--- config.mk ---
export PLATFORM = asap7
export DESIGN_NAME = uart_tx_cfg
export DESIGN_NICKNAME = d
export VERILOG_FILES = /design/src/rtl/uart_tx_cfg.sv
export SDC_FILE = /design/constraint.sdc
export NUM_CORES = 1
export LEC_CHECK = 0
export ABC_AREA = 1
export ABC_CLOCK_PERIOD_IN_PS = 209
export BUFFER_PORTS_ARGS = -buffer_cell BUFx4_ASAP7_75t_R
export CAP_MARGIN = 20
export CORE_ASPECT_RATIO = 1.4
export CORE_MARGIN = 1
export CORE_UTILIZATION = 52
export CORNER = BC
export DETAILED_ROUTE_END_ITERATION = 10
export PLACE_DENSITY = 0.74
export SETUP_SLACK_MARGIN = 30.0
export SYNTH_ARGS = -nofsm -noshare
export SYNTH_HDL_FRONTEND = slang
export SYNTH_SLANG_ARGS = --single-unit
--- constraint.sdc ---
# times in ps, capacitances in fF
create_clock -name clk -period 209 [get_ports clk]
set_clock_uncertainty 20 [all_clocks]
set_input_delay 10.45 -clock clk [delete_from_list [all_inputs] [get_ports clk]]
set_output_delay 10.45 -clock clk [all_outputs]
set_load 5 [all_outputs]
--- src/rtl/uart_tx_cfg.sv ---
// Configurable UART transmitter: data width, parity and stop bits fixed at elaboration.
// A one-entry holding register behind a valid/ready handshake keeps frames back-to-back.
module uart_tx_cfg #(
  parameter int CLKS_PER_BIT = 868,
  parameter int DATA_BITS    = 8,
  parameter int PARITY_EN    = 0,
  parameter int PARITY_ODD   = 0,
  parameter int STOP_BITS    = 1
) (
  input  logic                 clk,
  input  logic                 reset_n,
  input  logic                 tx_valid,
  input  logic [DATA_BITS-1:0] tx_data,
  output logic                 tx_ready,
  output logic                 tx_serial,
  output logic                 tx_active,
  output logic                 tx_done
);

  localparam int CW = $clog2(CLKS_PER_BIT);
  localparam int BW = $clog2(DATA_BITS);
  localparam logic [CW-1:0] CLK_LAST  = CW'(CLKS_PER_BIT - 1);
  localparam logic [BW-1:0] BIT_LAST  = BW'(DATA_BITS - 1);
  localparam logic          STOP_LAST = 1'(STOP_BITS - 1);

  if (CLKS_PER_BIT < 2) begin : g_chk_clks
    $error("uart_tx_cfg: CLKS_PER_BIT must be at least 2");
  end
  if (DATA_BITS < 5 || DATA_BITS > 9) begin : g_chk_data
    $error("uart_tx_cfg: DATA_BITS must be in 5..9");
  end
  if (STOP_BITS != 1 && STOP_BITS != 2) begin : g_chk_stop
    $error("uart_tx_cfg: STOP_BITS must be 1 or 2");
  end
  if (PARITY_EN != 0 && PARITY_EN != 1) begin : g_chk_pen
    $error("uart_tx_cfg: PARITY_EN must be 0 or 1");
  end
  if (PARITY_ODD != 0 && PARITY_ODD != 1) begin : g_chk_podd
    $error("uart_tx_cfg: PARITY_ODD must be 0 or 1");
  end

  typedef enum logic [2:0] {IDLE, START, DATA, PARITY, STOP} state_t;

  state_t               state;
  logic [CW-1:0]        clk_count;
  logic [BW-1:0]        bit_index;
  logic                 stop_count;
  logic [DATA_BITS-1:0] shifter;
  logic [DATA_BITS-1:0] hold_reg;
  logic                 hold_full;

  logic          clk_last;
  logic          stop_end;
  logic          load;
  logic          transfer;
  logic [BW-1:0] next_index;
  logic          parity_bit;

  assign clk_last   = (clk_count == CLK_LAST);
  assign stop_end   = (state == STOP) && clk_last && (stop_count == STOP_LAST);
  assign load       = hold_full && ((state == IDLE) || stop_end);
  // The register emptied by a load may be refilled on the same edge.
  assign tx_ready   = !hold_full || load;
  assign transfer   = tx_valid && tx_ready;
  assign next_index = bit_index + 1'b1;
  assign parity_bit = (^shifter) ^ PARITY_ODD[0];

  always_ff @(posedge clk or negedge reset_n) begin
    if (!reset_n) begin
      state      <= IDLE;
      clk_count  <= '0;
      bit_index  <= '0;
      stop_count <= 1'b0;
      shifter    <= '0;
      hold_reg   <= '0;
      hold_full  <= 1'b0;
      tx_serial  <= 1'b1;
      tx_active  <= 1'b0;
      tx_done    <= 1'b0;
    end else begin
      tx_done <= 1'b0;
      if (transfer) begin
        hold_reg  <= tx_data;
        hold_full <= 1'b1;
      end else if (load) begin
        hold_full <= 1'b0;
      end

      case (state)
        IDLE: begin
          if (load) begin
            shifter   <= hold_reg;
            clk_count <= '0;
            state     <= START;
            tx_serial <= 1'b0;
            tx_active <= 1'b1;
          end
        end
        START: begin
          if (clk_last) begin
            clk_count <= '0;
            state     <= DATA;
            tx_serial <= shifter[0];
          end else begin
            clk_count <= clk_count + 1'b1;
          end
        end
        DATA: begin
          if (clk_last) begin
            clk_count <= '0;
            if (bit_index == BIT_LAST) begin
              bit_index <= '0;
              if (PARITY_EN != 0) begin
                state     <= PARITY;
                tx_serial <= parity_bit;
              end else begin
                state      <= STOP;
                stop_count <= 1'b0;
                tx_serial  <= 1'b1;
              end
            end else begin
              bit_index <= next_index;
              tx_serial <= shifter[next_index];
            end
          end else begin
            clk_count <= clk_count + 1'b1;
          end
        end
        PARITY: begin
          if (clk_last) begin
            clk_count  <= '0;
            stop_count <= 1'b0;
            state      <= STOP;
            tx_serial  <= 1'b1;
          end else begin
            clk_count <= clk_count + 1'b1;
          end
        end
        STOP: begin
          if (clk_last) begin
            clk_count <= '0;
            if (stop_count == STOP_LAST) begin
              stop_count <= 1'b0;
              tx_done    <= 1'b1;
              if (hold_full) begin
                shifter   <= hold_reg;
                state     <= START;
                tx_serial <= 1'b0;
              end else begin
                state     <= IDLE;
                tx_serial <= 1'b1;
                tx_active <= 1'b0;
              end
            end else begin
              stop_count <= 1'b1;
            end
          end else begin
            clk_count <= clk_count + 1'b1;
          end
        end
        default: state <= IDLE;
      endcase
    end
  end

endmodule

==> flow_metrics.env <==
export IMPL_totalNegativeSetupSlack_ps=-33.2
export IMPL_clk_path_buf_depth=2
export IMPL_synth_top_area_share_pct=38.5
export IMPL_max_stage_delay_ps=47
export IMPL_violations="negative setup slack"
export IMPL_routed_via_density=5.65
export IMPL_hold_viol=0
export IMPL_n_fill_cell=262
export IMPL_synthArstFlopShare_pct=100
export IMPL_power_density_nw_per_um2=7430
export IMPL_cts_sinks=36
export IMPL_synthCells=251
export IMPL_crit_chain="BUFx3, AND3x4, BUFx6f, NOR2x2, OAI21x1, BUFx6f, BUFx6f"
export IMPL_start_util_pct=54.3
export IMPL_finalCritPeriodShare_pct=103
export IMPL_crit_start="state[1]"
export IMPL_grt_ovfl_total=0
export IMPL_maxCapViolations=0
export IMPL_ys_top_cells_by_area="DFFASRHQNx1 (39%), NAND2x1 (9.9%), NAND3x1 (9.0%), OAI21x1 (6.6%), NAND2x2 (5.8%)"
export IMPL_track_usage_pct=8.92
export IMPL_finalCriticalPeriod_ps=214
export IMPL_fp_dieW_um=8.98
export IMPL_grt_pass1_wl_um=1170
export IMPL_synth_cell_types=29
export IMPL_worst_ep_arrival_time_ps=184
export IMPL_cp_end_kind="output port"
export IMPL_diodes=0
export IMPL_yosysTopAreaCell="DFFASRHQNx1"
export IMPL_cts_root_buf="BUFx2"
export IMPL_required_ps=179
export IMPL_clkTransAtPathRegs_ps=24
export IMPL_ys_warnings_count=1
export IMPL_clock_fmax_ghz=4.66
export IMPL_rsz0062_at_grt="yes"
export IMPL_post_drt_wl_per_cell_um=1.63
export IMPL_multi_input_area_sq_um=21.3
export IMPL_largest_reg_flops=10
export IMPL_hold_end="hold_reg[6]"
export IMPL_portBuffers=14
export IMPL_r2r_end="hold_reg[4]"
export IMPL_drive_above_1_share_pct=49.6
export IMPL_worstSetupStartpointType="register"
export IMPL_drt_total_wl_um=773
export IMPL_grt_start_max_net_pins=37
export IMPL_crit_type="reg2out"
export IMPL_core_area_sq_um=65.3
export IMPL_regArea_sq_um=13.6
export IMPL_status="finished with violations"
export IMPL_drtPass1Iterations=3
export IMPL_final_cells=475
export IMPL_r2r_start="state[1]"
export IMPL_final_max_slew_viol_count=0
export IMPL_utilization_pct=80.6
export IMPL_area_growth_pct=48.5
export IMPL_seq_area_frac_synth_pct=38.5
export IMPL_drtAntennaViolNets=0
export IMPL_path_max_fanout=3
export IMPL_clock_latency_ps=38
export IMPL_rows=35
export IMPL_holdCritPathClass="in2reg"
export IMPL_die_area_sq_um=106
export IMPL_synth_ff_type="DFFASRHQNx1"
export IMPL_crit_family="buffers and inverters"
export IMPL_ys_top_cells_by_count="NAND2x1 (40), DFFASRHQNx1 (36), INVx1 (36)"
export IMPL_drcViolationCount=0
export IMPL_path_buf_inv=4
export IMPL_ir_drop_mv=3.43
export IMPL_dp_hpwl_um=462
export IMPL_hold_depth=5
export IMPL_cpMostUsedCell="BUFx6f"
export IMPL_io_pins=15
export IMPL_htreeDepth=2
export IMPL_setup_slack_ps=-5.37
export IMPL_cts_tree="built"
export IMPL_drt_iter0_drc=30
export IMPL_finalSetupViolCount=12
export IMPL_worst_slew_pin_slew_ps=124
export IMPL_reg2reg_depth=10
export IMPL_num_vias=2684
export IMPL_first_global_vias=2644
export IMPL_final_nets=415
export IMPL_die_h_um=11.8
export IMPL_ys_ff_latch=36
export IMPL_cts_made_buffers=5
export IMPL_synth_most_common_cell="NAND2x1"
export IMPL_cpMaxStageDelayCell="DFFASRHQNx1"
export IMPL_p_leak_nw=37.1
export IMPL_ff2ff_setup_slack_ps=-4
export IMPL_netlist_area_sq_um=35.4
export IMPL_gp_congestion=0.537
export IMPL_slew_headroom_pct=61.1
export IMPL_hp_start="tx_valid"
export IMPL_syn_mean_instance_area_sq_um=0.141
export IMPL_place_inst=381
[repair_timing]
item                                    4_1_cts  5_1_grt
endpoints found under the setup margin       35       36
resized for setup                            38       19
setup buffers                                37       18
hold buffers                                 30        0
gates cloned                                  1        0
endpoints found under the hold margin        45        0
pin swaps                                    24        9
[layer usage]
layer	routed length, um	GRT usage (%)
M7	0	0
M4	38	2.11
M2	209	13.8
M3	495	23.8
M5	29	2.47
M6	0	0
[worst register-to-register path: stages, from the launching register on]
cell,delay (ps)
DFFASRHQNx1,47
BUFx3,17
AND3x4,22
BUFx6f,13
NOR2x2,8
OAI21x1,8
BUFx6f,14
BUFx3,15
BUFx6f,18
NAND3x2,9
NAND2x2,9
[layout by cell type (no fill, tap or decap), drive strengths merged]
cell type,instances
OR2,1
XOR2,3
OAI21,20
AOI22,3
OA21,4
NOR3,2
TIEHI,36
BUF,128
DFFASRHQN,36
NAND3,21
AO32,1
NAND2,54
AND2,4
AND4,3
NOR2,22
OAI22,1
AO21,7
INV,41
AOI21,10
AND3,8
[power breakdown]
group / total, mW / internal [mW] / switching (mW)
clock: 0.151 / 0.0658 / 0.0851
combinational: 0.0663 / 0.0246 / 0.0416
sequential: 0.174 / 0.172 / 0.00222
[worst max path at each step]
stage,end,cells after the start
2_1_floorplan,hold_reg[0],7
6_report,tx_ready,7
3_5_place_dp,shifter[7],8
5_1_grt,tx_ready,7
3_3_place_gp,state[1],10
4_1_cts,tx_ready,7
[cells by family after synthesis]
group / synth area share [%]
and+or+nand+nor: 36.6
DFF: 38.5
AOI/OAI and AO/OA: 14.7
buffers and inverters: 8.68
other: 0.123
xor gates and xnor gates: 1.36
[area by class of cell]
cell class	instances	area share, %
Tie cell	36	2.99
Tap cell	70	3.88
Clock buffer	8	1.30
Inverter	41	3.93
Timing Repair Buffer	120	21.5
Multi-Input combinational cell	164	40.5
Sequential cell	36	25.9
[metrics by stage]
step	area [sq um]	setup WS, ps	total power, mW	hold WS (ps)
global placement	41.6	3.79	0.227	4.51
finish	52.6	-5.37	0.391	1.94
detailed placement	41.6	3.84	0.228	3.84
CTS	49.6	-4.03	0.386	0.0430
floorplan	37.5	8.53	0.214	-35.3
global route	52.6	-9.85	0.403	0.809
Power figures use the tool's default switching activity.
